## config.mk

```make
export PLATFORM = ihp-sg13g2
export DESIGN_NAME = vreg_issue_scoreboard_flat
export DESIGN_NICKNAME = d
export VERILOG_FILES = /design/src/rtl/vreg_issue_scoreboard_pkg.sv /design/src/rtl/vreg_issue_scoreboard_if.sv /design/src/rtl/vreg_op_decode.sv /design/src/rtl/vreg_issue_scoreboard.sv /design/src/flat_wrapper.sv
export SDC_FILE = /design/constraint.sdc
export NUM_CORES = 1
export LEC_CHECK = 0
export BUFFER_PORTS_ARGS = -buffer_cell sg13g2_buf_4
export CORE_MARGIN = 20
export CORE_UTILIZATION = 45
export CTS_BUF_LIST = sg13g2_buf_2
export DETAILED_ROUTE_END_ITERATION = 7
export HOLD_SLACK_MARGIN = 0.02
export PLACE_DENSITY = 0.67
export REMOVE_ABC_BUFFERS = 1
export SYNTH_ARGS = -nofsm -noshare
export SYNTH_HDL_FRONTEND = slang
export SYNTH_SLANG_ARGS = --single-unit
```

## constraint.sdc

```tcl
create_clock -name clk -period 1.65 [get_ports clk]
set_input_delay 0.165 -clock clk [delete_from_list [all_inputs] [get_ports clk]]
set_output_delay 0.165 -clock clk [all_outputs]
set_load 0.1 [all_outputs]
```

## src/rtl/vreg_issue_scoreboard_pkg.sv

```systemverilog
// Vector issue scoreboard shared types.
// Opcode constants, source-select enum and the decode table.
package vreg_issue_pkg;

  typedef enum logic [1:0] {
    BOTH = 2'b00,
    R2   = 2'b01,
    R3   = 2'b10,
    NONE = 2'b11
  } rsel_e;

  localparam logic [4:0] OP_NS_A = 5'b10001;
  localparam logic [4:0] OP_NS_B = 5'b10011;
  localparam logic [4:0] OP_LD_A = 5'b10101;
  localparam logic [4:0] OP_LD_B = 5'b10111;
  localparam logic [4:0] OP_R2_A = 5'b01001;
  localparam logic [4:0] OP_R2_B = 5'b11011;

  typedef struct packed {
    rsel_e rsel;
    logic  writes_rd;
    logic  is_load;
  } dec_t;

  function automatic dec_t op_decode(
    input logic [4:0] op
  );
    dec_t d;
    d.rsel      = BOTH;
    d.writes_rd = (op[4:3] != 2'b11);
    d.is_load   = 1'b0;
    case (op)
      OP_NS_A, OP_NS_B: d.rsel = NONE;
      OP_LD_A, OP_LD_B: begin
        d.rsel    = R3;
        d.is_load = 1'b1;
      end
      OP_R2_A, OP_R2_B: d.rsel = R2;
      default:          d.rsel = BOTH;
    endcase
    return d;
  endfunction

endpackage

```

## src/rtl/vreg_issue_scoreboard_if.sv

```systemverilog
// Issue channel and load-writeback channel of the scoreboard.
// master: decode side driving instructions; slave: scoreboard.
interface vreg_issue_scoreboard_if #(
  parameter int NREG = 16,
  parameter int OP_W = 5
);
  localparam int RW = $clog2(NREG);

  logic            issue_valid;
  logic [OP_W-1:0] opcode;
  logic [RW-1:0]   rd;
  logic [RW-1:0]   r2;
  logic [RW-1:0]   r3;
  logic            flush;
  logic            ld_done_valid;
  logic [RW-1:0]   ld_done_reg;
  logic            issue_ready;
  logic            stall;
  logic [1:0]      rsel;

  modport master (
    output issue_valid, opcode, rd, r2, r3,
    output flush, ld_done_valid, ld_done_reg,
    input  issue_ready, stall, rsel
  );

  modport slave (
    input  issue_valid, opcode, rd, r2, r3,
    input  flush, ld_done_valid, ld_done_reg,
    output issue_ready, stall, rsel
  );

endinterface

```

## src/rtl/vreg_op_decode.sv

```systemverilog
// Combinational opcode decode: source select, rd-write, load.
// Ports: opcode in, dec {rsel, writes_rd, is_load} out.
module vreg_op_decode
  import vreg_issue_pkg::*;
#(
  parameter int OP_W = 5
) (
  input  logic [OP_W-1:0] opcode,
  output dec_t            dec
);

  assign dec = op_decode(opcode[4:0]);

endmodule

```

## src/rtl/vreg_issue_scoreboard.sv

```systemverilog
// Issue scoreboard: stalls on RAW/WAW against ALU and load writes.
// Ports: clk, rst, bus (issue/ld_done), busy_vec, ld_count.
module vreg_issue_scoreboard
  import vreg_issue_pkg::*;
#(
  parameter int NREG   = 16,
  parameter int OP_W   = 5,
  parameter int WB_LAT = 3,
  parameter int MAX_LD = 4,
  localparam int RW    = $clog2(NREG),
  localparam int LCW   = $clog2(MAX_LD + 1)
) (
  input  logic             clk,
  input  logic             rst,
  vreg_issue_scoreboard_if.slave bus,
  output logic [NREG-1:0]  busy_vec,
  output logic [LCW-1:0]   ld_count
);

  localparam logic [3:0]     WB_INIT = 4'(WB_LAT);
  localparam logic [LCW-1:0] LD_MAX  = LCW'(MAX_LD);

  logic [3:0]     r_cnt [NREG];
  logic [NREG-1:0] r_ldp;
  logic [LCW-1:0] r_ld_count;

  dec_t           w_dec;
  logic [NREG-1:0] w_hz;
  logic [NREG-1:0] w_ldp_nxt;
  logic           w_hazard;
  logic           w_acc;
  logic           w_ld_acc;
  logic           w_alu_acc;
  logic           w_ld_clr;

  vreg_op_decode #(
    .OP_W (OP_W)
  ) u_dec (
    .opcode (bus.opcode),
    .dec    (w_dec)
  );

  // A count of 1 means the write lands at this edge, so
  // a reader issued now already sees the new value.
  always_comb begin
    for (int i = 0; i < NREG; i++) begin
      w_hz[i]     = (r_cnt[i] > 4'd1) | r_ldp[i];
      busy_vec[i] = (r_cnt[i] != 4'd0) | r_ldp[i];
    end
  end

  // rsel bit 1 clear -> R2 read; bit 0 clear -> R3 read.
  always_comb begin
    w_hazard = bus.flush;
    if (!w_dec.rsel[1] && w_hz[bus.r2])
      w_hazard = 1'b1;
    if (!w_dec.rsel[0] && w_hz[bus.r3])
      w_hazard = 1'b1;
    if (w_dec.writes_rd && w_hz[bus.rd])
      w_hazard = 1'b1;
    if (w_dec.is_load && r_ld_count == LD_MAX)
      w_hazard = 1'b1;
  end

  assign w_acc     = bus.issue_valid & ~w_hazard;
  assign w_ld_acc  = w_acc & w_dec.is_load;
  assign w_alu_acc = w_acc & w_dec.writes_rd
                   & ~w_dec.is_load;
  assign w_ld_clr  = bus.ld_done_valid
                   & r_ldp[bus.ld_done_reg];

  assign bus.issue_ready = w_acc;
  assign bus.stall       = bus.issue_valid & w_hazard;
  assign bus.rsel        = w_dec.rsel;
  assign ld_count        = r_ld_count;

  always_comb begin
    w_ldp_nxt = r_ldp;
    if (w_ld_clr)
      w_ldp_nxt[bus.ld_done_reg] = 1'b0;
    if (w_ld_acc)
      w_ldp_nxt[bus.rd] = 1'b1;
  end

  always_ff @(posedge clk) begin
    if (rst) begin
      for (int i = 0; i < NREG; i++)
        r_cnt[i] <= 4'd0;
      r_ldp      <= '0;
      r_ld_count <= '0;
    end else begin
      for (int i = 0; i < NREG; i++) begin
        if (w_alu_acc && bus.rd == RW'(i))
          r_cnt[i] <= WB_INIT;
        else if (r_cnt[i] != 4'd0)
          r_cnt[i] <= r_cnt[i] - 4'd1;
      end
      r_ldp <= w_ldp_nxt;
      unique case ({w_ld_acc, w_ld_clr})
        2'b10:   r_ld_count <= r_ld_count + 1'b1;
        2'b01:   r_ld_count <= r_ld_count - 1'b1;
        default: r_ld_count <= r_ld_count;
      endcase
    end
  end

endmodule
```

## src/flat_wrapper.sv

```systemverilog
// flat-port wrapper written by rule: the top's interface ports become plain ports
module vreg_issue_scoreboard_flat import vreg_issue_pkg::*;
#(
  parameter int NREG   = 16,
  parameter int OP_W   = 5,
  parameter int WB_LAT = 3,
  parameter int MAX_LD = 4,
  localparam int RW    = $clog2(NREG),
  localparam int LCW   = $clog2(MAX_LD + 1)
)
  (clk, rst, busy_vec, ld_count, bus_issue_valid, bus_opcode, bus_rd, bus_r2, bus_r3, bus_flush, bus_ld_done_valid, bus_ld_done_reg, bus_issue_ready, bus_stall, bus_rsel);
  vreg_issue_scoreboard_if #(.NREG(NREG), .OP_W(OP_W)) bus_i ();
  input  logic clk;
  input  logic rst;
  output logic [NREG-1:0] busy_vec;
  output logic [LCW-1:0] ld_count;
  input wire logic [$bits(bus_i.issue_valid)-1:0] bus_issue_valid;
  input wire logic [$bits(bus_i.opcode)-1:0] bus_opcode;
  input wire logic [$bits(bus_i.rd)-1:0] bus_rd;
  input wire logic [$bits(bus_i.r2)-1:0] bus_r2;
  input wire logic [$bits(bus_i.r3)-1:0] bus_r3;
  input wire logic [$bits(bus_i.flush)-1:0] bus_flush;
  input wire logic [$bits(bus_i.ld_done_valid)-1:0] bus_ld_done_valid;
  input wire logic [$bits(bus_i.ld_done_reg)-1:0] bus_ld_done_reg;
  output wire logic [$bits(bus_i.issue_ready)-1:0] bus_issue_ready;
  output wire logic [$bits(bus_i.stall)-1:0] bus_stall;
  output wire logic [$bits(bus_i.rsel)-1:0] bus_rsel;
  assign bus_i.issue_valid = bus_issue_valid;
  assign bus_i.opcode = bus_opcode;
  assign bus_i.rd = bus_rd;
  assign bus_i.r2 = bus_r2;
  assign bus_i.r3 = bus_r3;
  assign bus_i.flush = bus_flush;
  assign bus_i.ld_done_valid = bus_ld_done_valid;
  assign bus_i.ld_done_reg = bus_ld_done_reg;
  assign bus_issue_ready = bus_i.issue_ready;
  assign bus_stall = bus_i.stall;
  assign bus_rsel = bus_i.rsel;
  vreg_issue_scoreboard #(.NREG(NREG), .OP_W(OP_W), .WB_LAT(WB_LAT), .MAX_LD(MAX_LD)) u_core (.clk(clk), .rst(rst), .bus(bus_i), .busy_vec(busy_vec), .ld_count(ld_count));
endmodule
```

==> flow_summary.toml <==
[placed_design]
routabilityCongestion = 0.494
dp.cells = 758
post_dp_cell_area_um2 = 11100
dpl.hpwl_um = 16200
portBuffers = 48

[cts]
worst_path_clk_slew_ns = 0.07
cts_tree = "done"
cts_sinks = 83
numCtsBuffers = 17
hold_bufs_inserted_after_cts = 0
cts.root.buffer_cell = "sg13g2_buf_2"
clkLatencyLatePin_ns = 0.35
cts-htree-levels = 4
cts-root-to-sink-buffers = 2

[cells_and_area]
layout-drive-gt1-share_pct = 14.2
layout-area-overhead-vs-synth_pct = 22.7
final_nets = 816
post-route-cell-area_um2 = 11500
most_frequent_cells_in_the_layout = "sg13g2_buf_1 (110), sg13g2_tiehi (83), sg13g2_dfrbpq_1 (80)"
layoutNonFillerInstCount = 801
mostFrequentLayoutCell = "sg13g2_buf_1"
diodes = 0

[grt]
grt_first_pass_wirelength_um = 31500
groute.usage.overall_pct = 8.14
antenna_found_initial = 0
vias_in_the_first_global_route = 4780
grt_max_degree = 17
grt.overflow.total = 0

[timing]
finalMaxSlewViolations = 0
final.setup.worst_slack_ns = -0.345
final_hold_viol_count = 0
finalSetupViolations = 37
clock_skew_ns = 0.0178
fmax_ghz = 0.501
timing.hold.ws_ns = 0.149
fin_crit_ns = 1.99
worstMarginPinSlew_ns = 0.346
rsz_0062_raised_after_global_routing = "true"
drv_fanout = 1
share_of_the_clock_period_used_by_the_worst_path_pct = 121
timing.slew.headroom_pct = 86.2

[worst_hold_path]
hold_path_depth = 3
hold_path.class = "primary input to register"
worst_hold_path.endpoint = "u_core.r_cnt[1][4]"
hold_path.startpoint = "bus_issue_valid"

[setup_path]
crit_arrival_ns = 1.83
ff2ff_path_depth = 11
critPathCaptureType = "output pin"
critPathRequiredTime_ns = 1.48
timing.critical_path.fanout_max = 3
worstReg2RegEnd = "u_core.r_cnt[0][5]"
critPathLaunchType = "register"
critical_path_class = "register to output pin"
reg2reg_setup_slack_ns = -0.17
rr_startpoint = "u_core.r_ldp[11]"
worst_setup_path_startpoint = "u_core.r_ldp[11]"

[floorplan]
placementRows = 37
core_area_um2 = 20100
floorplan.initialDensity_pct = 46.6
ios = 49
die_height_um = 184
die_area_um2 = 34000
die_w_um = 184
tap-cell-count = 0

[synth]
yosys_register_bits = 83
ys_warn_count = 1
synth_top_flop_cell = "sg13g2_dfrbpq_1"
synth_sequential_area_ratio_pct = 43.3
synth.lib_cells_used.distinct = 34
post_synthesis_instance_total = 559
post_synth.cell_area_avg_um2 = 16.8
syn-cell-area_um2 = 9390

[routing]
routedWlPerCell_um = 25.4
post_drt_via_cell_ratio = 6.09
drt_first_pass_iters = 5
detail_route.drc_violations = 0
detail-route-antenna-nets = 0
drt_iter0_drc = 402
wire_length_reported_by_the_detailed_router_um = 20300
vias = 4879

[run_status]
violations = "max-fanout violations, negative setup slack"
run_status = "finished with violations"

[pwr]
powerDensity_nw_per_um2 = 374
power.leakage_nw = 596
vdd_drop_max_mv = 5.41

[job]
max-cap-violations = 0
[worst max-delay path, stage by stage (launching register included)]
cell	delay [ns]
sg13g2_dfrbpq_1	0.22
sg13g2_or4_1	0.22
sg13g2_mux4_1	0.21
sg13g2_a22oi_1	0.10
sg13g2_nand4_1	0.16
sg13g2_a221oi_1	0.21
sg13g2_buf_4	0.16
sg13g2_and2_1	0.11
sg13g2_buf_8	0.11
[synthesized netlist by cell type (15+ instances only)]
cell type	count	area, µm²
sg13g2_a21oi_1	45	408
sg13g2_a21o_1	33	419
sg13g2_nor3_1	67	608
sg13g2_nand3_1	24	218
sg13g2_buf_1	25	181
sg13g2_nand3b_1	15	191
sg13g2_nand2_1	22	160
sg13g2_o21ai_1	44	399
sg13g2_nor2_1	18	131
sg13g2_dfrbpq_1	83	4070
sg13g2_inv_1	22	120
sg13g2_nand2b_1	22	200
sg13g2_and4_1	18	261
[cells by family after synthesis]
kind of cell / count (synthesis) / synth area share, %
xor gates and xnor gates: 7 / 1.08
and+or+nand+nor: 247 / 27.3
other: 1 / 0.0773
AOI/OAI and AO/OA: 125 / 13.5
buffers and inverters: 74 / 7.75
DFF: 83 / 43.3
muxes: 22 / 7.03
[how the worst max path moves through the flow]
stage                     endpoint  slack, ns  depth (start not counted)
5_1_grt            bus_issue_ready      -0.48                          8
3_3_place_gp    u_core.r_cnt[1][5]      -0.04                          8
6_report           bus_issue_ready      -0.34                          8
3_5_place_dp   u_core.r_cnt[1][12]      -0.07                          8
4_1_cts            bus_issue_ready      -0.34                          9
2_1_floorplan            bus_stall      -1.79                          6
[routing by layer]
metal	routed length [µm]	track usage (%)	vias to the layer above
Metal1	-	-	2506
Metal2	10700	21.6	2166
Metal5	132	0.0936	-
Metal3	8270	11.7	197
Metal4	1210	0.386	10
[through the flow]
step                setup TNS, ns  power (mW)  worst slack, ns  util [%]
floorplan                  -64.22        3.31            -1.79         -
global placement           -0.346        3.60          -0.0448      55.0
detailed placement         -0.584        3.62          -0.0685      55.0
CTS                         -1.78        4.30           -0.344      56.6
global route                -7.62        4.46           -0.481      57.2
finish                      -4.09        4.31           -0.345      57.2
[registers in the layout (all words and copies together) (netlist names)]
register,flops
u_core.ld_count,3
u_core.r_cnt,64
u_core.r_ldp,16
[what timing repair did]
item | in CTS | in global routing
setup endpoints to repair | 27 | 50
endpoints found under the hold margin | 0 | 0
pin swaps | 18 | 10
setup buffers | 9 | 5
gates cloned | 0 | 0
resized for setup | 5 | 16
[cell type report]
class | count | area [µm²]
tie cells | 83 | 602
flip-flops and latches | 83 | 4070
clock inverters | 13 | 70.8
clock buffers | 17 | 154
fillers | 1111 | 8610
multi-input cells | 401 | 4630
inverters | 23 | 131
repair buffers | 181 | 1870
[power breakdown]
part,internal [mW],switching [mW]
combinational,0.339,0.479
sequential,2.76,0.0289
clock,0.225,0.469
total,3.33,0.977
(Power assumes the default switching activity.)
